Note: the PDK is modified. The flow below ran on ASAP7 with modified .lib files, in which the cells' delays, pin capacitances and power were randomly rescaled. The results are therefore not those of the original ASAP7. The other PDK files (.lef, .gds, wire RC) are unchanged.

==> config.mk <==
export PLATFORM = asap7
export DESIGN_NAME = sync_arith_arbiter_flat
export DESIGN_NICKNAME = d
export VERILOG_FILES = /design/src/rtl/sync_arith_arbiter_if.sv /design/src/rtl/sync_arith_arbiter.sv /design/src/flat_wrapper.sv
export SDC_FILE = /design/constraint.sdc
export NUM_CORES = 1
export LEC_CHECK = 0
export BC_NLDM_LIB_FILES = /design/modified/asap7sc7p5t_AO_RVT_FF_nldm_211120.lib /design/modified/asap7sc7p5t_INVBUF_RVT_FF_nldm_220122.lib /design/modified/asap7sc7p5t_OA_RVT_FF_nldm_211120.lib /design/modified/asap7sc7p5t_SIMPLE_RVT_FF_nldm_211120.lib /design/modified/asap7sc7p5t_SEQ_RVT_FF_nldm_220123.lib
export BUFFER_PORTS_ARGS = -buffer_cell BUFx2_ASAP7_75t_R
export CAP_MARGIN = 20
export CORE_ASPECT_RATIO = 1.2
export CORE_MARGIN = 2
export CORE_UTILIZATION = 30
export CORNER = BC
export DETAILED_ROUTE_END_ITERATION = 6
export GPL_ROUTABILITY_DRIVEN = 1
export REMOVE_ABC_BUFFERS = 1
export SLEW_MARGIN = 40
export SYNTH_ARGS = -nofsm -noshare
export SYNTH_HDL_FRONTEND = slang
export SYNTH_SLANG_ARGS = --single-unit
==> constraint.sdc <==
# times in ps, capacitances in fF
create_clock -name i_clk -period 550 [get_ports i_clk]
set_input_delay 55 -clock i_clk [delete_from_list [all_inputs] [get_ports i_clk]]
set_output_delay 55 -clock i_clk [all_outputs]
set_load 2 [all_outputs]
==> src/rtl/sync_arith_arbiter_if.sv <==
// Requester, arithmetic-unit and response signals of the round-robin arithmetic arbiter.
// The arbiter connects through the slave modport; the environment drives the master side.
interface sync_arith_arbiter_if #(
  parameter int unsigned BITS  = 32,
  parameter int unsigned N_REQ = 4
);
  logic [N_REQ-1:0]      i_req_valid;
  logic [N_REQ-1:0]      o_req_ready;
  logic [N_REQ*BITS-1:0] i_req_arg_A;
  logic [N_REQ*BITS-1:0] i_req_arg_B;
  logic [N_REQ*2-1:0]    i_req_op;
  logic [BITS-1:0]       o_alu_arg_A;
  logic [BITS-1:0]       o_alu_arg_B;
  logic [1:0]            o_alu_op;
  logic [BITS-1:0]       i_alu_result;
  logic [3:0]            i_alu_status;
  logic [N_REQ-1:0]      o_rsp_valid;
  logic [BITS-1:0]       o_rsp_result;
  logic [3:0]            o_rsp_status;
  logic                  i_rsp_ready;
  logic                  o_busy;

  modport slave (
    input  i_req_valid, i_req_arg_A, i_req_arg_B, i_req_op,
    input  i_alu_result, i_alu_status, i_rsp_ready,
    output o_req_ready, o_alu_arg_A, o_alu_arg_B, o_alu_op,
    output o_rsp_valid, o_rsp_result, o_rsp_status, o_busy
  );

  modport master (
    output i_req_valid, i_req_arg_A, i_req_arg_B, i_req_op,
    output i_alu_result, i_alu_status, i_rsp_ready,
    input  o_req_ready, o_alu_arg_A, o_alu_arg_B, o_alu_op,
    input  o_rsp_valid, o_rsp_result, o_rsp_status, o_busy
  );
endinterface

==> src/rtl/sync_arith_arbiter.sv <==
// Round-robin arbiter sharing one fixed-latency arithmetic unit among N_REQ requesters,
// with exactly one transaction in flight and a one-hot response to the owning requester.
module sync_arith_arbiter #(
  parameter int unsigned BITS    = 32,
  parameter int unsigned N_REQ   = 4,
  parameter int unsigned ALU_LAT = 1
) (
  input logic                 i_clk,
  input logic                 i_reset,
  sync_arith_arbiter_if.slave bus
);
  localparam int unsigned   PtrW    = (N_REQ > 1) ? $clog2(N_REQ) : 1;
  localparam int unsigned   CntW    = (ALU_LAT > 0) ? $clog2(ALU_LAT + 1) : 1;
  localparam logic [PtrW:0] LastIdx = (PtrW + 1)'(N_REQ - 1);

  typedef enum logic [1:0] {StIdle, StWait, StResp} state_e;

  state_e            state_q, state_d;
  logic [PtrW-1:0]   rr_ptr_q, rr_ptr_d;
  logic [PtrW-1:0]   owner_q, owner_d;
  logic [CntW-1:0]   cnt_q, cnt_d;
  logic [BITS-1:0]   alu_a_q, alu_a_d;
  logic [BITS-1:0]   alu_b_q, alu_b_d;
  logic [1:0]        alu_op_q, alu_op_d;
  logic [BITS-1:0]   result_q, result_d;
  logic [3:0]        status_q, status_d;
  logic [N_REQ-1:0]  req_ready;

  logic [2*N_REQ-1:0] req_dbl;
  logic [N_REQ-1:0]   req_rot;
  logic               gnt_found;
  logic [PtrW-1:0]    gnt_off;
  logic [PtrW:0]      gnt_sum;
  logic [PtrW-1:0]    gnt_idx;

  // Rotate requests so bit 0 is the requester at rr_ptr; first set bit is the grant offset.
  assign req_dbl = {bus.i_req_valid, bus.i_req_valid} >> rr_ptr_q;
  assign req_rot = req_dbl[N_REQ-1:0];

  always_comb begin
    gnt_found = 1'b0;
    gnt_off   = '0;
    for (int unsigned i = 0; i < N_REQ; i++) begin
      if (!gnt_found && req_rot[i]) begin
        gnt_found = 1'b1;
        gnt_off   = PtrW'(i);
      end
    end
  end

  assign gnt_sum = {1'b0, rr_ptr_q} + {1'b0, gnt_off};
  assign gnt_idx = (gnt_sum > LastIdx) ? PtrW'(gnt_sum - (LastIdx + 1'b1)) : gnt_sum[PtrW-1:0];

  always_comb begin
    state_d   = state_q;
    rr_ptr_d  = rr_ptr_q;
    owner_d   = owner_q;
    cnt_d     = cnt_q;
    alu_a_d   = alu_a_q;
    alu_b_d   = alu_b_q;
    alu_op_d  = alu_op_q;
    result_d  = result_q;
    status_d  = status_q;
    req_ready = '0;
    unique case (state_q)
      StIdle: begin
        if (gnt_found) begin
          req_ready = N_REQ'(1) << gnt_idx;
          owner_d   = gnt_idx;
          alu_a_d   = bus.i_req_arg_A[gnt_idx*BITS +: BITS];
          alu_b_d   = bus.i_req_arg_B[gnt_idx*BITS +: BITS];
          alu_op_d  = bus.i_req_op[gnt_idx*2 +: 2];
          cnt_d     = CntW'(ALU_LAT);
          state_d   = StWait;
        end
      end
      StWait: begin
        if (cnt_q == '0) begin
          result_d = bus.i_alu_result;
          status_d = bus.i_alu_status;
          state_d  = StResp;
        end else begin
          cnt_d = cnt_q - 1'b1;
        end
      end
      StResp: begin
        if (bus.i_rsp_ready) begin
          state_d  = StIdle;
          rr_ptr_d = ({1'b0, owner_q} == LastIdx) ? '0 : PtrW'(owner_q + 1'b1);
        end
      end
      default: state_d = StIdle;
    endcase
  end

  always_ff @(posedge i_clk) begin
    if (i_reset) begin
      state_q  <= StIdle;
      rr_ptr_q <= '0;
      owner_q  <= '0;
      cnt_q    <= '0;
      alu_a_q  <= '0;
      alu_b_q  <= '0;
      alu_op_q <= '0;
      result_q <= '0;
      status_q <= '0;
    end else begin
      state_q  <= state_d;
      rr_ptr_q <= rr_ptr_d;
      owner_q  <= owner_d;
      cnt_q    <= cnt_d;
      alu_a_q  <= alu_a_d;
      alu_b_q  <= alu_b_d;
      alu_op_q <= alu_op_d;
      result_q <= result_d;
      status_q <= status_d;
    end
  end

  // Grant is combinational from IDLE state, so it must be masked while reset is applied.
  assign bus.o_req_ready  = i_reset ? '0 : req_ready;
  assign bus.o_alu_arg_A  = alu_a_q;
  assign bus.o_alu_arg_B  = alu_b_q;
  assign bus.o_alu_op     = alu_op_q;
  assign bus.o_rsp_valid  = (state_q == StResp) ? (N_REQ'(1) << owner_q) : '0;
  assign bus.o_rsp_result = result_q;
  assign bus.o_rsp_status = status_q;
  assign bus.o_busy       = (state_q != StIdle);

endmodule

==> src/flat_wrapper.sv <==
// flat-port wrapper written by rule: the top's interface ports become plain ports
module sync_arith_arbiter_flat 
#(
  parameter int unsigned BITS    = 32,
  parameter int unsigned N_REQ   = 4,
  parameter int unsigned ALU_LAT = 1
)
  (i_clk, i_reset, bus_i_req_valid, bus_i_req_arg_A, bus_i_req_arg_B, bus_i_req_op, bus_i_alu_result, bus_i_alu_status, bus_i_rsp_ready, bus_o_req_ready, bus_o_alu_arg_A, bus_o_alu_arg_B, bus_o_alu_op, bus_o_rsp_valid, bus_o_rsp_result, bus_o_rsp_status, bus_o_busy);
  sync_arith_arbiter_if #(.BITS(BITS), .N_REQ(N_REQ)) bus_i ();
  input logic i_clk;
  input logic i_reset;
  input wire logic [$bits(bus_i.i_req_valid)-1:0] bus_i_req_valid;
  input wire logic [$bits(bus_i.i_req_arg_A)-1:0] bus_i_req_arg_A;
  input wire logic [$bits(bus_i.i_req_arg_B)-1:0] bus_i_req_arg_B;
  input wire logic [$bits(bus_i.i_req_op)-1:0] bus_i_req_op;
  input wire logic [$bits(bus_i.i_alu_result)-1:0] bus_i_alu_result;
  input wire logic [$bits(bus_i.i_alu_status)-1:0] bus_i_alu_status;
  input wire logic [$bits(bus_i.i_rsp_ready)-1:0] bus_i_rsp_ready;
  output wire logic [$bits(bus_i.o_req_ready)-1:0] bus_o_req_ready;
  output wire logic [$bits(bus_i.o_alu_arg_A)-1:0] bus_o_alu_arg_A;
  output wire logic [$bits(bus_i.o_alu_arg_B)-1:0] bus_o_alu_arg_B;
  output wire logic [$bits(bus_i.o_alu_op)-1:0] bus_o_alu_op;
  output wire logic [$bits(bus_i.o_rsp_valid)-1:0] bus_o_rsp_valid;
  output wire logic [$bits(bus_i.o_rsp_result)-1:0] bus_o_rsp_result;
  output wire logic [$bits(bus_i.o_rsp_status)-1:0] bus_o_rsp_status;
  output wire logic [$bits(bus_i.o_busy)-1:0] bus_o_busy;
  assign bus_i.i_req_valid = bus_i_req_valid;
  assign bus_i.i_req_arg_A = bus_i_req_arg_A;
  assign bus_i.i_req_arg_B = bus_i_req_arg_B;
  assign bus_i.i_req_op = bus_i_req_op;
  assign bus_i.i_alu_result = bus_i_alu_result;
  assign bus_i.i_alu_status = bus_i_alu_status;
  assign bus_i.i_rsp_ready = bus_i_rsp_ready;
  assign bus_o_req_ready = bus_i.o_req_ready;
  assign bus_o_alu_arg_A = bus_i.o_alu_arg_A;
  assign bus_o_alu_arg_B = bus_i.o_alu_arg_B;
  assign bus_o_alu_op = bus_i.o_alu_op;
  assign bus_o_rsp_valid = bus_i.o_rsp_valid;
  assign bus_o_rsp_result = bus_i.o_rsp_result;
  assign bus_o_rsp_status = bus_i.o_rsp_status;
  assign bus_o_busy = bus_i.o_busy;
  sync_arith_arbiter #(.BITS(BITS), .N_REQ(N_REQ), .ALU_LAT(ALU_LAT)) u_core (.i_clk(i_clk), .i_reset(i_reset), .bus(bus_i));
endmodule
==> asap7_excerpts/config.mk <==
# Some lines of asap7/config.mk
# The design's config.mk overrides what is set with ?=.
export DONT_USE_CELLS          = *x1p*_ASAP7* *xp*_ASAP7*
export DONT_USE_CELLS          += SDF* ICG*
export IO_PLACER_H             ?= M4
export IO_PLACER_V             ?= M5
export PLACE_DENSITY ?= 0.60
export MIN_ROUTING_LAYER       ?= M2
export MIN_CLK_ROUTING_LAYER   ?= M4
export MAX_ROUTING_LAYER       ?= M7
==> asap7_excerpts/tech.lef <==
# Some lines of asap7/lef/asap7_tech_1x_201209.lef
LAYER M1
  TYPE ROUTING ;
  DIRECTION VERTICAL ;
  PITCH 0.036 ;
  WIDTH 0.018 ;
END M1
LAYER M2
  TYPE ROUTING ;
  DIRECTION HORIZONTAL ;
  WIDTH 0.018 ;
  PITCH 0.045 0.036 ;
END M2
LAYER M3
  TYPE ROUTING ;
  DIRECTION VERTICAL ;
  PITCH 0.036 ;
  WIDTH 0.018 ;
END M3
LAYER M4
  TYPE ROUTING ;
  DIRECTION HORIZONTAL ;
  PITCH 0.048 ;
  WIDTH 0.024 ;
END M4
LAYER M5
  TYPE ROUTING ;
  DIRECTION VERTICAL ;
  PITCH 0.048 ;
  WIDTH 0.024 ;
END M5
LAYER M6
  TYPE ROUTING ;
  DIRECTION HORIZONTAL ;
  PITCH 0.064 ;
  WIDTH 0.032 ;
END M6
LAYER M7
  TYPE ROUTING ;
  DIRECTION VERTICAL ;
  PITCH 0.064 ;
  WIDTH 0.032 ;
  TYPE ROUTING ;
  DIRECTION VERTICAL ;
END M7
# Some lines of asap7/lef/asap7sc7p5t_28_R_1x_220121a.lef
SITE asap7sc7p5t
  CLASS CORE ;
  SIZE 0.054 BY 0.270 ;
END asap7sc7p5t
==> asap7_excerpts/setRC.tcl <==
# Some lines of asap7/setRC.tcl
# kohm/um and fF/um, for estimates until the routed wires are extracted.
set_layer_rc -layer M2 -resistance 4.62311E-02 -capacitance 1.84542E-01
set_layer_rc -layer M3 -resistance 3.63251E-02 -capacitance 1.53955E-01
set_layer_rc -layer M4 -resistance 2.03083E-02 -capacitance 1.89434E-01
set_layer_rc -layer M5 -resistance 1.93005E-02 -capacitance 1.71593E-01
set_layer_rc -layer M6 -resistance 1.18619E-02 -capacitance 1.76146E-01
set_layer_rc -layer M7 -resistance 1.25311E-02 -capacitance 1.47030E-01
set_wire_rc -signal -resistance 3.23151E-02 -capacitance 1.73323E-01
set_wire_rc -clock -resistance 5.13971E-02 -capacitance 1.44549E-01
==> asap7_excerpts/modified/cells.lib <==
/* Modified .lib (not the original ASAP7 values) */
/* An excerpt, not the whole library; the values are the modified ones that the flow read. It holds,
   for a selection of cell families, the type with the most total area after synthesis (run 1). It
   also covers part of the worst setup path after synthesis (run 1). Delay tables are given for some
   arcs of that path, cut to the rows and columns near its slews and loads. Where several tables fit
   an arc's edges, the slowest sets its delay; tables that set no delay on this path are left out.
   The other tables are samples, cut to their first index points. Units and nominal conditions, the
   same in each file, are given once. Everything else is left out. */
/* /design/modified/asap7sc7p5t_AO_RVT_FF_nldm_211120.lib (modified) */
library (asap7sc7p5t_AO_RVT_FF_nldm_211120) {
  delay_model : table_lookup;
  capacitive_load_unit (1,ff);
  leakage_power_unit : "1pW";
  time_unit : "1ps";
  voltage_unit : "1V";
  input_threshold_pct_fall : 50;
  input_threshold_pct_rise : 50;
  nom_voltage : 0.77;
  output_threshold_pct_fall : 50;
  output_threshold_pct_rise : 50;
  slew_lower_threshold_pct_fall : 10;
  slew_lower_threshold_pct_rise : 10;
  slew_upper_threshold_pct_fall : 90;
  slew_upper_threshold_pct_rise : 90;
  lu_table_template (delay_template_7x7_x1) {
    variable_1 : input_net_transition;
    variable_2 : total_output_net_capacitance;
  }
  power_lut_template (power_template_7x7_x1) {
    variable_1 : input_transition_time;
    variable_2 : total_output_net_capacitance;
  }
  cell (AO21x1_ASAP7_75t_R) {
    area : 0.08748;
    leakage_power () {
      value : 82.8353;
    }
    pin (Y) {
      direction : output;
      function : "(A1 * A2) + (B)";
      timing () {
        related_pin : "A1";
        timing_sense : positive_unate;
        timing_type : combinational;
        cell_rise (delay_template_7x7_x1) {
          index_1 ("5, 10");
          index_2 ("0.72, 1.44, 2.88");
          values ( \
            "15.2588, 18.0737, 23.1157", \
            "16.3453, 19.1648, 24.2001" \
          );
        }
      }
      internal_power () {
        related_pin : "B";
        when : "(!A1 * !A2)";
        rise_power (power_template_7x7_x1) {
          index_1 ("5, 10");
          index_2 ("0.72, 1.44");
          values ( \
            "0.179371, 0.187809", \
            "0.170758, 0.177702" \
          );
        }
      }
    }
    pin (A1) {
      direction : input;
      capacitance : 0.620008;
      rise_capacitance : 0.620008;
      fall_capacitance : 0.611597;
    }
    pin (A2) {
      direction : input;
      capacitance : 0.634173;
      rise_capacitance : 0.634173;
      fall_capacitance : 0.634001;
    }
    pin (B) {
      direction : input;
      capacitance : 0.634463;
      rise_capacitance : 0.626818;
      fall_capacitance : 0.634463;
    }
  }
}
/* /design/modified/asap7sc7p5t_INVBUF_RVT_FF_nldm_220122.lib (modified) */
library (asap7sc7p5t_INVBUF_RVT_FF_nldm_211120) {
  lu_table_template (delay_template_7x7_x1) {
    variable_1 : input_net_transition;
    variable_2 : total_output_net_capacitance;
  }
  cell (BUFx2_ASAP7_75t_R) {
    area : 0.0729;
    leakage_power () {
      value : 87.8484;
    }
    pin (Y) {
      direction : output;
      function : "A";
      timing () {
        related_pin : "A";
        timing_sense : positive_unate;
        timing_type : combinational;
        cell_rise (delay_template_7x7_x1) {
          index_1 ("10, 20, 40, 80");
          index_2 ("2.88, 5.76, 11.52");
          values ( \
            "14.0128, 17.4598, 23.977", \
            "16.2962, 19.7345, 26.2508", \
            "19.4746, 22.9242, 29.5026", \
            "23.6053, 27.1355, 33.6653" \
          );
        }
      }
    }
    pin (A) {
      direction : input;
      capacitance : 0.68668;
      rise_capacitance : 0.68668;
      fall_capacitance : 0.68628;
    }
  }
  cell (BUFx6f_ASAP7_75t_R) {
    area : 0.1458;
    pin (Y) {
      direction : output;
      function : "A";
      timing () {
        related_pin : "A";
        timing_sense : positive_unate;
        timing_type : combinational;
        cell_rise (delay_template_7x7_x1) {
          index_1 ("5, 10");
          index_2 ("5.76, 11.52, 23.04");
          values ( \
            "10.8178, 13.2853, 17.8172", \
            "12.1341, 14.5801, 19.1103" \
          );
        }
      }
    }
    pin (A) {
      direction : input;
      capacitance : 1.58646;
      rise_capacitance : 1.58646;
      fall_capacitance : 1.58225;
    }
  }
  cell (INVx1_ASAP7_75t_R) {
    area : 0.04374;
    leakage_power () {
      value : 27.7238;
    }
    pin (Y) {
      direction : output;
      function : "!A";
      timing () {
        related_pin : "A";
        timing_sense : negative_unate;
        timing_type : combinational;
        cell_rise (delay_template_7x7_x1) {
          index_1 ("5, 10");
          index_2 ("0.72, 1.44, 2.88");
          values ( \
            "3.50068, 4.83177, 7.43825", \
            "4.49689, 5.96524, 8.55998" \
          );
        }
      }
    }
    pin (A) {
      direction : input;
      capacitance : 0.635856;
      rise_capacitance : 0.635821;
      fall_capacitance : 0.635856;
    }
  }
}
/* /design/modified/asap7sc7p5t_OA_RVT_FF_nldm_211120.lib (modified) */
library (asap7sc7p5t_OA_RVT_FF_nldm_211120) {
  lu_table_template (delay_template_7x7_x1) {
    variable_1 : input_net_transition;
    variable_2 : total_output_net_capacitance;
  }
  power_lut_template (power_template_7x7_x1) {
    variable_1 : input_transition_time;
    variable_2 : total_output_net_capacitance;
  }
  cell (OA211x2_ASAP7_75t_R) {
    area : 0.11664;
    leakage_power () {
      value : 130.745;
    }
    pin (Y) {
      direction : output;
      function : "(A1 * B * C) + (A2 * B * C)";
      timing () {
        related_pin : "B";
        timing_sense : positive_unate;
        timing_type : combinational;
        when : "(A1 * A2 * C)";
        cell_fall (delay_template_7x7_x1) {
          index_1 ("5, 10");
          index_2 ("2.88, 5.76");
          values ( \
            "33.8553, 39.2973", \
            "35.7358, 41.1903" \
          );
        }
      }
      internal_power () {
        related_pin : "C";
        when : "(!A1 * A2 * B)";
        rise_power (power_template_7x7_x1) {
          index_1 ("5, 10, 20");
          index_2 ("1.44, 2.88, 5.76");
          values ( \
            "0.432949, 0.444267, 0.461688", \
            "0.428934, 0.439869, 0.45744", \
            "0.423951, 0.433189, 0.438577" \
          );
        }
      }
    }
    pin (A1) {
      direction : input;
      capacitance : 0.535754;
      rise_capacitance : 0.531273;
      fall_capacitance : 0.535754;
    }
    pin (A2) {
      direction : input;
      capacitance : 0.564715;
      rise_capacitance : 0.564366;
      fall_capacitance : 0.564715;
    }
    pin (B) {
      direction : input;
      capacitance : 0.432647;
      rise_capacitance : 0.432647;
      fall_capacitance : 0.425988;
    }
    pin (C) {
      direction : input;
      capacitance : 0.442788;
      rise_capacitance : 0.442788;
      fall_capacitance : 0.434751;
    }
  }
  cell (OAI21x1_ASAP7_75t_R) {
    area : 0.11664;
    pin (Y) {
      direction : output;
      function : "(!A1 * !A2) + (!B)";
      timing () {
        related_pin : "A1";
        timing_sense : negative_unate;
        timing_type : combinational;
        cell_rise (delay_template_7x7_x1) {
          index_1 ("20, 40");
          index_2 ("0.72, 1.44, 2.88");
          values ( \
            "13.8539, 16.6297, 21.3694", \
            "17.9193, 21.5298, 27.6132" \
          );
        }
      }
    }
    pin (A1) {
      direction : input;
      capacitance : 1.22682;
      rise_capacitance : 1.22682;
      fall_capacitance : 1.21267;
    }
    pin (A2) {
      direction : input;
      capacitance : 1.06813;
      rise_capacitance : 1.06683;
      fall_capacitance : 1.06813;
    }
    pin (B) {
      direction : input;
      capacitance : 1.3651;
      rise_capacitance : 1.36449;
      fall_capacitance : 1.3651;
    }
  }
}
/* /design/modified/asap7sc7p5t_SIMPLE_RVT_FF_nldm_211120.lib (modified) */
library (asap7sc7p5t_SIMPLE_RVT_FF_nldm_250407) {
  lu_table_template (delay_template_7x7) {
    variable_1 : input_net_transition;
    variable_2 : total_output_net_capacitance;
  }
  cell (AND2x2_ASAP7_75t_R) {
    area : 0.08748;
    pin (Y) {
      direction : output;
      function : "(A * B)";
      timing () {
        related_pin : "A";
        timing_sense : positive_unate;
        timing_type : combinational;
        cell_rise (delay_template_7x7) {
          index_1 ("10, 20, 40");
          index_2 ("2.88, 5.76");
          values ( \
            "13.9725, 17.3023", \
            "15.3274, 18.667", \
            "17.2997, 20.6986" \
          );
        }
      }
    }
    pin (A) {
      direction : input;
      capacitance : 0.723875;
      rise_capacitance : 0.723875;
      fall_capacitance : 0.709422;
    }
    pin (B) {
      direction : input;
      capacitance : 0.738574;
      rise_capacitance : 0.737458;
      fall_capacitance : 0.738574;
    }
  }
  cell (AND3x1_ASAP7_75t_R) {
    area : 0.08748;
    cell_leakage_power : 49.0065;
    leakage_power () {
      value : 49.0065;
    }
    pin (Y) {
      direction : output;
      function : "(A * B * C)";
      timing () {
        related_pin : "C";
        timing_sense : positive_unate;
        timing_type : combinational;
        cell_rise (delay_template_7x7) {
          index_1 ("5, 10, 20");
          index_2 ("1.44, 2.88, 5.76");
          values ( \
            "15.1993, 18.6275, 24.7868", \
            "15.7113, 19.1414, 25.2949", \
            "16.6409, 20.0802, 26.2451" \
          );
        }
      }
    }
    pin (A) {
      direction : input;
      capacitance : 0.836252;
      rise_capacitance : 0.8351;
      fall_capacitance : 0.836252;
    }
    pin (B) {
      direction : input;
      capacitance : 0.783932;
      rise_capacitance : 0.783932;
      fall_capacitance : 0.769633;
    }
    pin (C) {
      direction : input;
      capacitance : 0.826134;
      rise_capacitance : 0.826134;
      fall_capacitance : 0.810852;
    }
  }
  cell (MAJx2_ASAP7_75t_R) {
    area : 0.13122;
    cell_leakage_power : 92.6681;
    leakage_power () {
      value : 92.6681;
    }
    pin (Y) {
      direction : output;
      function : "(A * B) + (A * C) + (B * C)";
      timing () {
        related_pin : "A";
        timing_sense : positive_unate;
        timing_type : combinational;
        cell_rise (delay_template_7x7) {
          index_1 ("5, 10");
          index_2 ("1.44, 2.88, 5.76");
          values ( \
            "21.4346, 24.7508, 30.4239", \
            "23.2975, 26.6086, 32.2679" \
          );
        }
      }
    }
    pin (A) {
      direction : input;
      capacitance : 0.752501;
      rise_capacitance : 0.752501;
      fall_capacitance : 0.752153;
    }
    pin (B) {
      direction : input;
      capacitance : 1.4258;
      rise_capacitance : 1.4132;
      fall_capacitance : 1.4258;
    }
    pin (C) {
      direction : input;
      capacitance : 1.22785;
      rise_capacitance : 1.22494;
      fall_capacitance : 1.22785;
    }
  }
  cell (NAND2x1_ASAP7_75t_R) {
    area : 0.08748;
    cell_leakage_power : 63.5298;
    leakage_power () {
      value : 63.5298;
    }
    pin (Y) {
      direction : output;
      function : "(!A) + (!B)";
      timing () {
        related_pin : "B";
        timing_sense : negative_unate;
        timing_type : combinational;
        cell_fall (delay_template_7x7) {
          index_1 ("5, 10");
          index_2 ("0.72, 1.44, 2.88");
          values ( \
            "3.75892, 4.89113, 7.07942", \
            "4.5988, 5.95467, 8.18914" \
          );
        }
      }
    }
    pin (A) {
      direction : input;
      capacitance : 1.17609;
      rise_capacitance : 1.17609;
      fall_capacitance : 1.13939;
    }
    pin (B) {
      direction : input;
      capacitance : 1.1778;
      rise_capacitance : 1.17604;
      fall_capacitance : 1.1778;
    }
  }
  cell (NOR2x1_ASAP7_75t_R) {
    area : 0.08748;
    cell_leakage_power : 41.7443;
    leakage_power () {
      value : 41.7443;
    }
    pin (Y) {
      direction : output;
      function : "(!A * !B)";
      timing () {
        related_pin : "A";
        timing_sense : negative_unate;
        timing_type : combinational;
        cell_rise (delay_template_7x7) {
          index_1 ("5, 10, 20");
          index_2 ("0.72, 1.44");
          values ( \
            "4.87375, 6.23068", \
            "5.74918, 7.14942", \
            "6.87701, 8.54648" \
          );
        }
      }
    }
    pin (A) {
      direction : input;
      capacitance : 1.45985;
      rise_capacitance : 1.41069;
      fall_capacitance : 1.45985;
    }
    pin (B) {
      direction : input;
      capacitance : 1.47961;
      rise_capacitance : 1.47961;
      fall_capacitance : 1.47699;
    }
  }
  cell (OR2x2_ASAP7_75t_R) {
    area : 0.08748;
    cell_leakage_power : 77.9633;
    leakage_power () {
      value : 77.9633;
    }
    pin (Y) {
      direction : output;
      function : "(A) + (B)";
      timing () {
        related_pin : "A";
        timing_sense : positive_unate;
        timing_type : combinational;
        cell_rise (delay_template_7x7) {
          index_1 ("5, 10, 20");
          index_2 ("1.44, 2.88");
          values ( \
            "13.141, 15.3079", \
            "14.5768, 16.7381", \
            "17.283, 19.4442" \
          );
        }
      }
    }
    pin (A) {
      direction : input;
      capacitance : 0.815249;
      rise_capacitance : 0.797346;
      fall_capacitance : 0.815249;
    }
    pin (B) {
      direction : input;
      capacitance : 0.8123;
      rise_capacitance : 0.8123;
      fall_capacitance : 0.811489;
    }
  }
  cell (XOR2x2_ASAP7_75t_R) {
    area : 0.16038;
    cell_leakage_power : 216.076;
    leakage_power () {
      value : 216.076;
    }
    pin (Y) {
      direction : output;
      function : "(A * !B) + (!A * B)";
      timing () {
        related_pin : "A";
        timing_sense : non_unate;
        timing_type : combinational;
        cell_rise (delay_template_7x7) {
          index_1 ("5, 10, 20");
          index_2 ("1.44, 2.88");
          values ( \
            "15.9602, 17.7464", \
            "16.974, 18.7631", \
            "18.7372, 20.5278" \
          );
        }
      }
    }
    pin (A) {
      direction : input;
      capacitance : 1.31449;
      rise_capacitance : 1.21271;
      fall_capacitance : 1.31449;
    }
    pin (B) {
      direction : input;
      capacitance : 1.4279;
      rise_capacitance : 1.4279;
      fall_capacitance : 1.41926;
    }
  }
}
/* /design/modified/asap7sc7p5t_SEQ_RVT_FF_nldm_220123.lib (modified) */
library (asap7sc7p5t_SEQ_RVT_FF_nldm_220123) {
  lu_table_template (delay_template_7x7) {
    variable_1 : input_net_transition;
    variable_2 : total_output_net_capacitance;
  }
  power_lut_template (passive_power_template_7x1) {
    variable_1 : input_transition_time;
  }
  cell (DFFHQNx1_ASAP7_75t_R) {
    area : 0.2916;
    leakage_power () {
      value : 153.712;
    }
    pin (QN) {
      direction : output;
      function : "IQN";
      timing () {
        related_pin : "CLK";
        timing_sense : non_unate;
        timing_type : rising_edge;
        cell_rise (delay_template_7x7) {
          index_1 ("5, 10, 20");
          index_2 ("0.72, 1.44");
          values ( \
            "25.9913, 28.5564", \
            "27.2024, 29.7369", \
            "29.1766, 31.7433" \
          );
        }
      }
    }
    pin (CLK) {
      direction : input;
      capacitance : 0.52723;
      rise_capacitance : 0.522623;
      fall_capacitance : 0.52723;
      internal_power () {
        when : "(!D * !QN)";
        fall_power (passive_power_template_7x1) {
          index_1 ("5, 10");
          values ( \
            "0.715339, 0.709565" \
          );
        }
      }
    }
    pin (D) {
      direction : input;
      capacitance : 0.627563;
      rise_capacitance : 0.627563;
      fall_capacitance : 0.625449;
    }
    ff (IQN,IQNN) {
      clocked_on : "CLK";
      next_state : "!D";
    }
  }
}
Results with the modified .lib:
==> Word-level counts from Yosys, hierarchy flattened <==
Index checks and enable logic that the tools add are counted.
{ "totals": {"register_bits": 109, "latchBits": 0, "mem_bits_rw": 0, "romBits": 0, "out_inout_bits": 111, "elab_cells": 61, "mem_count": 0} }
{ "op_classes": {"addsub": 4, "mul": 0, "div": 0, "order_cmp": 1, "n_eq_ne": 6, "shift": 6, "n_mux": 20, "bitwise_logic": 1, "reduce_logical": 14} }
{ "op_table": {"columns": ["op", "count"], "rows": [
  ["variable part select 128 x 8 -> 32 bit", 2],
  ["two-way mux 4 bit", 4],
  ["two-way mux 2 bit", 7],
  ["AND reduction 2 bit", 4],
  ["variable part select 8 x 4 -> 2 bit", 1],
  ["left shift 1 x 2 -> 4 bit, first input constant", 2],
  [">> shifter 8 x 2 -> 4 bit", 1],
  ["two-way mux 1 bit", 7],
  ["one-hot mux 2 bit (3 select lines)", 1],
  ["equality test 2 bit, second input constant", 2],
  ["!= test 2 bit, second input constant", 2],
  ["nonzero test 2 bit", 2],
  ["adder 2 x 2 -> 3 bit", 1],
  ["greater-than comparator 3 x 2 -> 1 bit, second input constant", 1],
  ["logical AND 1 bit", 3],
  ["zero test 1 bit", 3],
  ["AND reduction 3 bit", 1],
  ["adder 2 x 1 -> 2 bit, second input constant", 1],
  ["equality test 2 x 1 -> 1 bit, second input constant", 1],
  ["zero test 2 bit", 1],
  ["!= test 2 x 1 -> 1 bit, second input constant", 1],
  ["one-hot mux 1 bit (2 select lines)", 1],
  ["subtractor 2 x 1 -> 2 bit, second input constant", 1],
  ["NOT 1 bit", 1],
  ["subtractor 1 bit, second input constant", 1]
]} }

==> Logic depth before layout (Yosys ltp) <==
Gate-level depths: netlist (run 1).
{ "logic_depth": {"ltp_word": 18, "depth_mapped": 8, "ltp_nobuf": 5} }

==> Worst setup path after synthesis (run 1) <==
Ideal clock, no wire load.
{ "synth_timing": {"path_type": "input to output", "startpoint": "in bus_i_req_valid[0]", "endpoint": "out bus_o_req_ready[0]", "arrival_time_ps": 199.8, "required_ps": 495.0, "path_slack_ps": 295.2, "cell_stages": 8, "path_buffers": 3, "path_cell_list": "BUFx6f > NAND2x1 > OA211x2 > OAI21x1 > BUFx2 > AND2x2 > BUFx2 > AND3x1"} }
{ "synth_via": {"elab_chain_cells": 18, "word_cells_on_any_way": 22, "cone_classes": "add/sub: 2; order compare: 1; shift: 2; mux: 11; reduce/logical: 6"} }
{ "synth_rtl": {"columns": ["element", "line_no", "rtl"], "rows": [
  ["from (decl)", "flat_wrapper.sv:12", "input wire logic [$bits(bus_i.i_req_valid)-1:0] bus_i_req_valid;"],
  [">> shifter 8 x 2 -> 4 bit *", "sync_arith_arbiter.sv:37", "assign req_dbl = {bus.i_req_valid, bus.i_req_valid} >> rr_ptr_q;"],
  ["two-way mux 1 bit", "sync_arith_arbiter.sv:44", "if (!gnt_found && req_rot[i]) begin"],
  ["zero test 1 bit", "sync_arith_arbiter.sv:44", null],
  ["logical AND 1 bit", "sync_arith_arbiter.sv:44", null],
  ["two-way mux 1 bit", "sync_arith_arbiter.sv:44", null],
  ["zero test 1 bit", "sync_arith_arbiter.sv:44", null],
  ["logical AND 1 bit", "sync_arith_arbiter.sv:44", null],
  ["two-way mux 1 bit", "sync_arith_arbiter.sv:44", null],
  ["[2 not listed]", null, null],
  ["two-way mux 2 bit", "sync_arith_arbiter.sv:44", null],
  ["adder 2 x 2 -> 3 bit", "sync_arith_arbiter.sv:51", "assign gnt_sum = {1'b0, rr_ptr_q} + {1'b0, gnt_off};"],
  ["greater-than comparator 3 x 2 -> 1 bit / subtractor 2 x 1 -> 2 bit (equally long branches)", "sync_arith_arbiter.sv:52", "assign gnt_idx = (gnt_sum > LastIdx) ? PtrW'(gnt_sum - (LastIdx + 1'b1)) : gnt_sum[PtrW-1:0];"],
  ["two-way mux 2 bit", "sync_arith_arbiter.sv:52", null],
  ["left shift 1 x 2 -> 4 bit", "sync_arith_arbiter.sv:68", "req_ready = N_REQ'(1) << gnt_idx;"],
  ["two-way mux 4 bit *", "sync_arith_arbiter.sv:67", "if (gnt_found) begin"],
  ["two-way mux 4 bit *", "sync_arith_arbiter.sv:65", "unique case (state_q)"],
  ["two-way mux 4 bit *", "sync_arith_arbiter.sv:121", "assign bus.o_req_ready = i_reset ? '0 : req_ready;"],
  ["to (decl)", "flat_wrapper.sv:19", "output wire logic [$bits(bus_i.o_req_ready)-1:0] bus_o_req_ready;"]
]} }
Every way passes the cells marked *; elsewhere a longest branch is shown, timed or not.

==> Worst setup path in the final report (run 1) <==
{ "layout_timing": {"startpoint": "reg u_core.rr_ptr_q[0]", "endpoint": "out bus_o_req_ready[0]"} }
{ "layout_via": {"elab_chain_cells": 18, "word_cells_on_any_way": 22, "cone_classes": "add/sub: 2; order compare: 1; shift: 2; mux: 11; reduce/logical: 6"} }
{ "layout_rtl": {"columns": ["element", "line_no", "rtl"], "rows": [
  ["from (decl)", "sync_arith_arbiter.sv:19", "logic [PtrW-1:0] rr_ptr_q, rr_ptr_d;"],
  ["from (signal assigned)", "sync_arith_arbiter.sv:109", "rr_ptr_q <= rr_ptr_d;"],
  [">> shifter 8 x 2 -> 4 bit", "sync_arith_arbiter.sv:37", null],
  ["two-way mux 1 bit", "sync_arith_arbiter.sv:44", null],
  ["zero test 1 bit", "sync_arith_arbiter.sv:44", null],
  ["logical AND 1 bit", "sync_arith_arbiter.sv:44", null],
  ["two-way mux 1 bit", "sync_arith_arbiter.sv:44", null],
  ["zero test 1 bit", "sync_arith_arbiter.sv:44", null],
  ["logical AND 1 bit", "sync_arith_arbiter.sv:44", null],
  ["two-way mux 1 bit", "sync_arith_arbiter.sv:44", null],
  ["[2 not listed]", null, null],
  ["two-way mux 2 bit", "sync_arith_arbiter.sv:44", null],
  ["adder 2 x 2 -> 3 bit", "sync_arith_arbiter.sv:51", null],
  ["greater-than comparator 3 x 2 -> 1 bit / subtractor 2 x 1 -> 2 bit (equally long branches)", "sync_arith_arbiter.sv:52", null],
  ["two-way mux 2 bit", "sync_arith_arbiter.sv:52", null],
  ["left shift 1 x 2 -> 4 bit", "sync_arith_arbiter.sv:68", null],
  ["two-way mux 4 bit *", "sync_arith_arbiter.sv:67", null],
  ["two-way mux 4 bit *", "sync_arith_arbiter.sv:65", null],
  ["two-way mux 4 bit *", "sync_arith_arbiter.sv:121", null]
]} }
Marks and branches as above.

==> The excerpt's cells in the synthesized netlist (run 1) <==
{ "synth_cell_usage": {"columns": ["cell", "count", "total_area_um2"], "rows": [
  ["DFFHQNx1", 109, 31.784],
  ["OA211x2", 105, 12.247],
  ["AO21x1", 106, 9.273],
  ["AND3x1", 77, 6.736],
  ["INVx1", 113, 4.943],
  ["BUFx2", 65, 4.738],
  ["NAND2x1", 43, 3.762],
  ["BUFx6f", 8, 1.166],
  ["NOR2x1", 5, 0.437],
  ["AND2x2", 3, 0.262],
  ["OR2x2", 3, 0.262],
  ["XOR2x2", 1, 0.160],
  ["MAJx2", 1, 0.131],
  ["OAI21x1", 1, 0.117],
  ["types not in the excerpt (15)", 170, 21.753],
  ["all cells", 810, 97.773]
]} }

==> Slew, load and delay along the worst setup path after synthesis (run 1) <==
Ideal clock, no wire load.
{ "synth_path_start": {"path_type": "input to output", "input_arrival_ps": 55.0} }
{ "synth_arcs": {"columns": ["cell", "pins", "edges", "input_slew_ps", "load_cap_fF", "cell_delay_ps", "t_out_ps"], "rows": [
  ["BUFx6f", "A -> Y", "rise -> rise", 0.0, 8.31, 10.6, 65.6],
  ["NAND2x1", "B -> Y", "rise -> fall", 9.8, 0.43, 4.0, 69.6],
  ["OA211x2", "B -> Y", "fall -> fall", 4.6, 4.02, 35.9, 105.5],
  ["OAI21x1", "A1 -> Y", "fall -> rise", 21.0, 2.06, 18.9, 124.4],
  ["BUFx2", "A -> Y", "rise -> rise", 28.7, 6.64, 22.1, 146.5],
  ["AND2x2", "A -> Y", "rise -> rise", 19.3, 4.73, 17.4, 163.9],
  ["BUFx2", "A -> Y", "rise -> rise", 13.9, 5.66, 18.2, 182.1],
  ["AND3x1", "C -> Y", "rise -> rise", 16.6, 2.00, 17.7, 199.8]
]} }
{ "synth_capture": {"arrival_time_ps": 199.8, "required_ps": 495.0, "path_slack_ps": 295.2} }

Results with the modified .lib:
==> impl_metrics.sql, run 1 <==
INSERT INTO impl_metrics (metric_group, metric, value, unit) VALUES
('final_layout', 'postLayoutCoreUtil', '0.402', ''),
('sta', 'max_freq', '2.72', 'GHz'),
('critical_path', 'worst-r2r-setup-slack', '228', 'ps'),
('sta', 'timing.max_slew.rel_slack', '0.247', ''),
('floorplan', 'floorplan.initialDensity', '0.306', ''),
('cts', 'max_root_sink_buffers', '2', ''),
('synthesis', 'synthesis.area_per_instance', '0.121', 'sq um'),
('cts', 'cts_num_sinks', '109', ''),
('floorplan', 'die_w', '20.5', 'microns'),
('floorplan', 'floorplan.io_pins', '418', ''),
('floorplan', 'placeable_core_region', '319', 'sq um'),
('place', 'dp_hpwl', '2.83', 'mm'),
('cts', 'holdBufCountCts', '0', ''),
('critical_path', 'slowest_delay', '58', 'ps'),
('global_routing', 'maximum_number_of_pins_on_one_net_before_global_route_repair', '74', ''),
('synthesis', 'synth_seq_area_share', '0.325', ''),
('sta', 'final_critical_path_setup_slack', '182', 'ps'),
('critical_path', 'critPathCaptureType', 'output pin', ''),
('critical_path', 'startpoint', 'u_core.rr_ptr_q[0]', ''),
('floorplan', 'floorplan.die.height', '23.8', 'microns'),
('synthesis', 'async_flop_share', '0', ''),
('cts', 'clk_root_buffer_cell', 'BUFx4_ASAP7_75t_R', ''),
('synthesis', 'yosys_most_used_dff', 'DFFHQNx1_ASAP7_75t_R', ''),
('cts', 'cts_inserted_buffers', '9', ''),
('pwr', 'p_sw_frac', '0.294', ''),
('route', 'remaining_drc_errors', '0', ''),
('route', 'via_per_inst', '7.22', ''),
('sta', 'setup_repair_after_global_routing_missed_its_margin', 'no', ''),
('place', 'globalplace.congestion', '0.583', ''),
('route', 'detailedRoute.firstIterationViolations', '302', ''),
('pwr', 'p_sw', '0.307', 'mW'),
('place', 'dp_slack', '191', 'ps'),
('sta', 'timing.final.hold_violations', '0', ''),
('final_layout', 'fin_nets', '1460', ''),
('cts', 'postCtsSetupBuffers', '0', ''),
('synthesis', 'post_synth_instance_area', '97.8', 'sq um'),
('critical_path', 'worst-path-max-fanout', '67', ''),
('cts', 'cts.htree.levels', '3', ''),
('route', 'totalWireLength', '3.66', 'mm'),
('route', 'ant_nets', '0', ''),
('final_layout', 'final_layout_size_suffix_gt1_frac', '0.595', ''),
('pwr', 'power_frac_comb', '0.422', ''),
('floorplan', 'die_area', '487', 'sq um'),
('global_routing', 'globalRouteOverflowTotal', '0', ''),
('final_layout', 'fillers', '1681', ''),
('sta', 'worst_clock_skew', '3.28', 'ps'),
('critical_path', 'crit_required', '495', 'ps'),
('critical_path', 'critPathLaunchType', 'register', ''),
('critical_path', 'worst-setup-path-type', 'register to output pin', ''),
('final_layout', 'syn_to_layout_area_delta', '31.2', '%'),
('pwr', 'internal_pwr_total', '0.737', 'mW'),
('pwr', 'p_leak', '81.2', 'nW'),
('cts', 'worstSkewPairLatency', '44', 'ps'),
('route', 'detail_route.wl_per_cell', '2.81', 'microns'),
('outcome', 'outcome', 'finished, final reports clean', ''),
('synthesis', 'synth.yosys.warnings', '1', ''),
('final_layout', 'antenna-diode-count', '0', ''),
('cts', 'tritoncts', 'built', ''),
('sta', 'timing.final.crit_share', '0.669', ''),
('critical_path', 'worst_r2r_endpoint', 'u_core.bus.o_alu_arg_B[4]', ''),
('synthesis', 'synthesis_stage_register_bit_count', '109', ''),
('sta', 'timing.final.setup_violations', '0', ''),
('global_routing', 'vias_in_the_first_global_route', '8698', ''),
('route', 'count_of_vias_placed_by_the_detailed_router', '9403', ''),
('critical_path', 'worstSetupEndpoint', 'bus_o_req_ready[0]', ''),
('sta', 'timing.hold.ws', '22.4', 'ps'),
('pwr', 'seq_power_share', '0.362', ''),
('pwr', 'vdd_drop_max', '2770', 'uV'),
('cts', 'cts_repair_resize_count', '0', ''),
('sta', 'totalNegativeSetupSlack', '0', 'ps'),
('synthesis', 'unique_cell_type_count_in_the_yosys_netlist', '29', '');
==> layout make-up <==
| class | count | area (sq um) | share of cell area |
|---|---|---|---|
| Multi-Input combinational cell | 495 | 53.4 | 0.416 |
| Sequential cell | 109 | 31.8 | 0.248 |
| Timing Repair Buffer | 424 | 31.4 | 0.244 |
| Inverter | 114 | 5.00 | 0.0390 |
| Tap cell | 144 | 4.20 | 0.0327 |
| Clock buffer | 12 | 1.65 | 0.0128 |
| Clock inverter | 4 | 0.875 | 0.00682 |
==> worst min-delay path by stage <==
stage | cells past startpoint | to | startpoint | slack, ps
detailed placement | 2 | u_core.bus.o_alu_arg_A[1] | u_core.bus.o_alu_arg_A[1] | 44
global placement | 2 | u_core.bus.o_alu_arg_A[2] | u_core.bus.o_alu_arg_A[2] | 44
global route | 2 | u_core.state_q[1] | i_reset | 20
finish | 2 | u_core.state_q[1] | i_reset | 22
CTS | 2 | u_core.state_q[1] | i_reset | 20
floorplan | 1 | u_core.state_q[0] | u_core.state_q[1] | 41
==> kinds of logic after synthesis <==
logic type               Yosys count  share of synthesized area
AO/OA/AOI/OAI                    354                      0.416
AND/OR/NAND/NOR                  139                      0.126
buffers and inverters            206                      0.130
XOR/XNOR                           1                    0.00164
adder cells (fa/ha/maj)            1                    0.00134
flip-flops                       109                      0.325
==> state kept, by name, indices dropped and copies added, names as in the netlist <==
name	count
u_core.bus.o_rsp_result	32
u_core.bus.o_rsp_status	4
u_core.bus.o_alu_op	2
u_core.bus.o_alu_arg_B	32
u_core.owner_q	2
u_core.state_q	2
u_core.bus.o_alu_arg_A	32
u_core.rr_ptr_q	2
u_core.cnt_q	1
==> per-layer routing <==
metal	wire length [microns]	GRT usage	part of all wire
M7	0	0	0
M6	0	0	0
M5	431	0.0573	0.12
M4	666	0.0706	0.18
M3	1400	0.142	0.38
M2	1160	0.162	0.32
==> through the flow <==
step,power [mW],cell area [sq um]
floorplan,0.697,90.1
global placement,0.832,125
detailed placement,0.829,125
CTS,1.05,128
global route,1.08,128
finish,1.04,128
==> cell usage after synthesis (4+ instances only) <==
master and instances:
AO222x2_ASAP7_75t_R 32, AND3x1_ASAP7_75t_R 77, BUFx4f_ASAP7_75t_R 4, NAND2x1_ASAP7_75t_R 43, DFFHQNx1_ASAP7_75t_R 109, BUFx2_ASAP7_75t_R 65, AO221x1_ASAP7_75t_R 8, BUFx6f_ASAP7_75t_R 8
INVx1_ASAP7_75t_R 113, BUFx3_ASAP7_75t_R 15, AO221x2_ASAP7_75t_R 28, NOR2x1_ASAP7_75t_R 5, OA211x2_ASAP7_75t_R 105, AO21x1_ASAP7_75t_R 106, OA21x2_ASAP7_75t_R 69
==> power by group through the flow <==
stage / registers (mW) / logic, mW / clock network (mW)
finish: 0.378 / 0.440 / 0.226
global route: 0.380 / 0.458 / 0.238
CTS: 0.378 / 0.441 / 0.231
detailed placement: 0.390 / 0.440 / 0
global placement: 0.389 / 0.442 / 0
floorplan: 0.388 / 0.309 / 0
==> cells in the final DEF (no fill, tap or decap), types with 2 or more instances in the layout <==
master and count:
BUFx2_ASAP7_75t_R 417, INVx1_ASAP7_75t_R 113, DFFHQNx1_ASAP7_75t_R 109, AO21x1_ASAP7_75t_R 106
OA211x2_ASAP7_75t_R 105, AND3x1_ASAP7_75t_R 77, OA21x2_ASAP7_75t_R 69, NAND2x1_ASAP7_75t_R 43
AO222x2_ASAP7_75t_R 32, AO221x2_ASAP7_75t_R 29, BUFx4_ASAP7_75t_R 9, AO221x1_ASAP7_75t_R 7
BUFx3_ASAP7_75t_R 6, NOR2x1_ASAP7_75t_R 4, AND2x2_ASAP7_75t_R 3, OR2x2_ASAP7_75t_R 3
AOI21x1_ASAP7_75t_R 3, OR3x1_ASAP7_75t_R 2, AOI221x1_ASAP7_75t_R 2, BUFx6f_ASAP7_75t_R 2
BUFx24_ASAP7_75t_R 2
==> critical path, delay by kind of cell (launching register included) <==
kind | cells | cell delay, ps
compound gates | 1 | 19
buf+inv | 2 | 49
flops | 1 | 50
simple gates | 4 | 122
Note: power is estimated with default switching activity, not from simulation.
==> run 2: changes to the inputs <==
Clock period 550 ps to 300 ps, I/O delays scaled along.
Results with the modified .lib:
==> impl_metrics.sql, run 2 (same netlist as run 1, synthesis figures left out) <==
INSERT INTO impl_metrics (metric_group, metric, value, unit) VALUES
('final_layout', 'syn_to_layout_area_delta', '32.8', '%'),
('route', 'totalWireLength', '3.71', 'mm'),
('critical_path', 'crit_required', '270', 'ps'),
('pwr', 'vdd_drop_max', '6300', 'uV'),
('cts', 'postCtsSetupBuffers', '0', ''),
('pwr', 'p_per_area', '15100', 'nW/um^2'),
('final_layout', 'commonest_cells_after_routing_fill_and_taps_aside', 'BUFx2_ASAP7_75t_R (418), INVx1_ASAP7_75t_R (114), DFFHQNx1_ASAP7_75t_R (109)', ''),
('floorplan', 'die_w', '20.5', 'microns'),
('sta', 'timing.final.hold_violations', '0', ''),
('sta', 'final_critical_path_setup_slack', '14.1', 'ps'),
('cts', 'clk_root_buffer_cell', 'BUFx4_ASAP7_75t_R', ''),
('final_layout', 'postLayoutCoreUtil', '0.407', ''),
('sta', 'maxSlewViolCount', '0', ''),
('final_layout', 'fillers', '1694', ''),
('place', 'io_buffers', '417', ''),
('final_layout', 'final-instance-count-excl-fill', '1317', ''),
('hold_path', 'hold_depth', '3', ''),
('sta', 'finalWorstPathRequiredPeriod', '286', 'ps'),
('place', 'dp_hpwl', '2.95', 'mm'),
('sta', 'worst_clock_skew', '4.74', 'ps'),
('final_layout', 'fin_nets', '1475', ''),
('floorplan', 'standard_cell_row_count', '72', ''),
('cts', 'cts_inserted_buffers', '9', ''),
('route', 'drt-m2-wl', '1.18', 'mm'),
('cts', 'worstSkewPairLatency', '45', 'ps'),
('global_routing', 'globalRouteOverflowTotal', '0', ''),
('hold_path', 'min_path_type', 'primary input to register', ''),
('outcome', 'outcome', 'finished, final reports clean', ''),
('place', 'globalplace.congestion', '0.585', ''),
('global_routing', 'maximum_number_of_pins_on_one_net_before_global_route_repair', '67', ''),
('pwr', 'seq_power_share', '0.354', ''),
('pwr', 'power_frac_comb', '0.413', ''),
('sta', 'timing.final.setup_violations', '0', ''),
('global_routing', 'grt_first_pass_wirelength', '5.30', 'mm'),
('route', 'wl_m3', '1.46', 'mm'),
('job', 'maximum_capacitance_violations', '0', ''),
('route', 'detailroute.wirelength.m4', '660', 'microns'),
('final_layout', 'layout_commonest_cell', 'BUFx2_ASAP7_75t_R', ''),
('pwr', 'share_clk_of_total_power', '0.234', ''),
('place', 'dp_slack', '47.5', 'ps'),
('floorplan', 'floorplan.io_pins', '418', ''),
('cts', 'cts_num_sinks', '109', ''),
('pwr', 'p_sw', '0.546', 'mW'),
('critical_path', 'reg2regPathDepth', '6', ''),
('final_layout', 'final_layout_size_suffix_gt1_frac', '0.598', ''),
('cts', 'clk_transition_reported_paths', '22', 'ps'),
('sta', 'timing.final.crit_share', '0.953', ''),
('cts', 'max_root_sink_buffers', '2', ''),
('final_layout', 'antenna-diode-count', '0', ''),
('critical_path', 'critPathLaunchType', 'register', ''),
('route', 'via_per_inst', '7.23', ''),
('sta', 'timing.max_slew.rel_slack', '0.577', ''),
('critical_path', 'critPathCaptureType', 'output pin', ''),
('route', 'ant_nets', '0', ''),
('sta', 'worst_slew_pin_slew', '135', 'ps'),
('critical_path', 'worst-setup-path-type', 'register to output pin', ''),
('pwr', 'internal_pwr_total', '1.41', 'mW'),
('cts', 'cts.htree.levels', '3', ''),
('sta', 'setup_repair_after_global_routing_missed_its_margin', 'no', ''),
('place', 'placed_area', '127', 'sq um'),
('sta', 'max_freq', '3.50', 'GHz'),
('pwr', 'p_sw_frac', '0.279', ''),
('route', 'count_of_vias_placed_by_the_detailed_router', '9517', ''),
('global_routing', 'vias_in_the_first_global_route', '8940', ''),
('place', 'placed_cells_incl_taps', '1300', ''),
('final_layout', 'layout.cell_area.non_filler', '130', 'sq um'),
('critical_path', 'worst-path-max-fanout', '66', ''),
('floorplan', 'placeable_core_region', '319', 'sq um'),
('critical_path', 'cp.arrival', '256', 'ps'),
('floorplan', 'die_area', '487', 'sq um'),
('route', 'number_of_detailed_routing_iterations_run_before_antenna_repair', '4', ''),
('route', 'detailedRoute.firstIterationViolations', '318', ''),
('route', 'detail_route.wl_per_cell', '2.82', 'microns'),
('cts', 'tritoncts', 'built', ''),
('route', 'remaining_drc_errors', '0', ''),
('floorplan', 'floorplan.initialDensity', '0.306', ''),
('pwr', 'p_leak', '82.9', 'nW'),
('floorplan', 'floorplan.die.height', '23.8', 'microns'),
('global_routing', 'grt.total_usage', '0.0874', '');
-- run 2: per-stage QoR --
step                hold slack (ps)  power [mW]  setup TNS [ps]
detailed placement             44.1        1.53               0
global route                   4.65        2.02               0
CTS                            4.87        1.97               0
floorplan                      27.7        1.28          -20374
finish                         7.48        1.96               0
global placement               43.8        1.52               0
-- run 2: layout make-up --
cell class              count  area, sq um  share of cell area
well taps                 144         4.20              0.0323
multi-input cells         495         53.3               0.411
inverters                 114         5.00              0.0385
clock inverters             2        0.365             0.00281
flip-flops and latches    109         31.8               0.245
repair buffers            439         32.9               0.253
clock buffers              14         2.29              0.0176
-- run 2: critical path: stages, from the launching register on --
cell and delay [ps]:
DFFHQNx1_ASAP7_75t_R 49, AOI221x1_ASAP7_75t_R 38, BUFx6f_ASAP7_75t_R 23, OAI21x1_ASAP7_75t_R 31, AND2x2_ASAP7_75t_R 24, AND3x1_ASAP7_75t_R 17, BUFx2_ASAP7_75t_R 13
-- run 2: layer usage --
metal / up-vias / track usage / share of wire
M1: 3663 / - / -
M2: 4813 / 0.160 / 0.32
M3: 788 / 0.150 / 0.39
M4: 253 / 0.0707 / 0.18
M5: 0 / 0.0565 / 0.11
M6: 0 / 0 / 0
M7: - / 0 / 0
-- run 2: timing repair --
item,CTS,global route
hold buffers,1,0
hold endpoints to repair,1,0
resized for setup,0,0
-- run 2: worst paths after layout --
kind / start / end / slack [ps]
min reg2reg: u_core.bus.o_alu_arg_A[4] / u_core.bus.o_alu_arg_A[4] / 44
min: i_reset / u_core.state_q[1] / 7
max: u_core.rr_ptr_q[0] / bus_o_req_ready[0] / 14
max reg2reg: u_core.rr_ptr_q[0] / u_core.bus.o_alu_arg_A[16] / 38
-- run 2: power groups by stage --
stage	clock, mW	combinational [mW]	sequential [mW]
2_1_floorplan	0	0.567	0.711
3_3_place_gp	0	0.810	0.714
3_5_place_dp	0	0.812	0.715
4_1_cts	0.466	0.814	0.694
5_1_grt	0.480	0.841	0.697
6_report	0.457	0.808	0.693
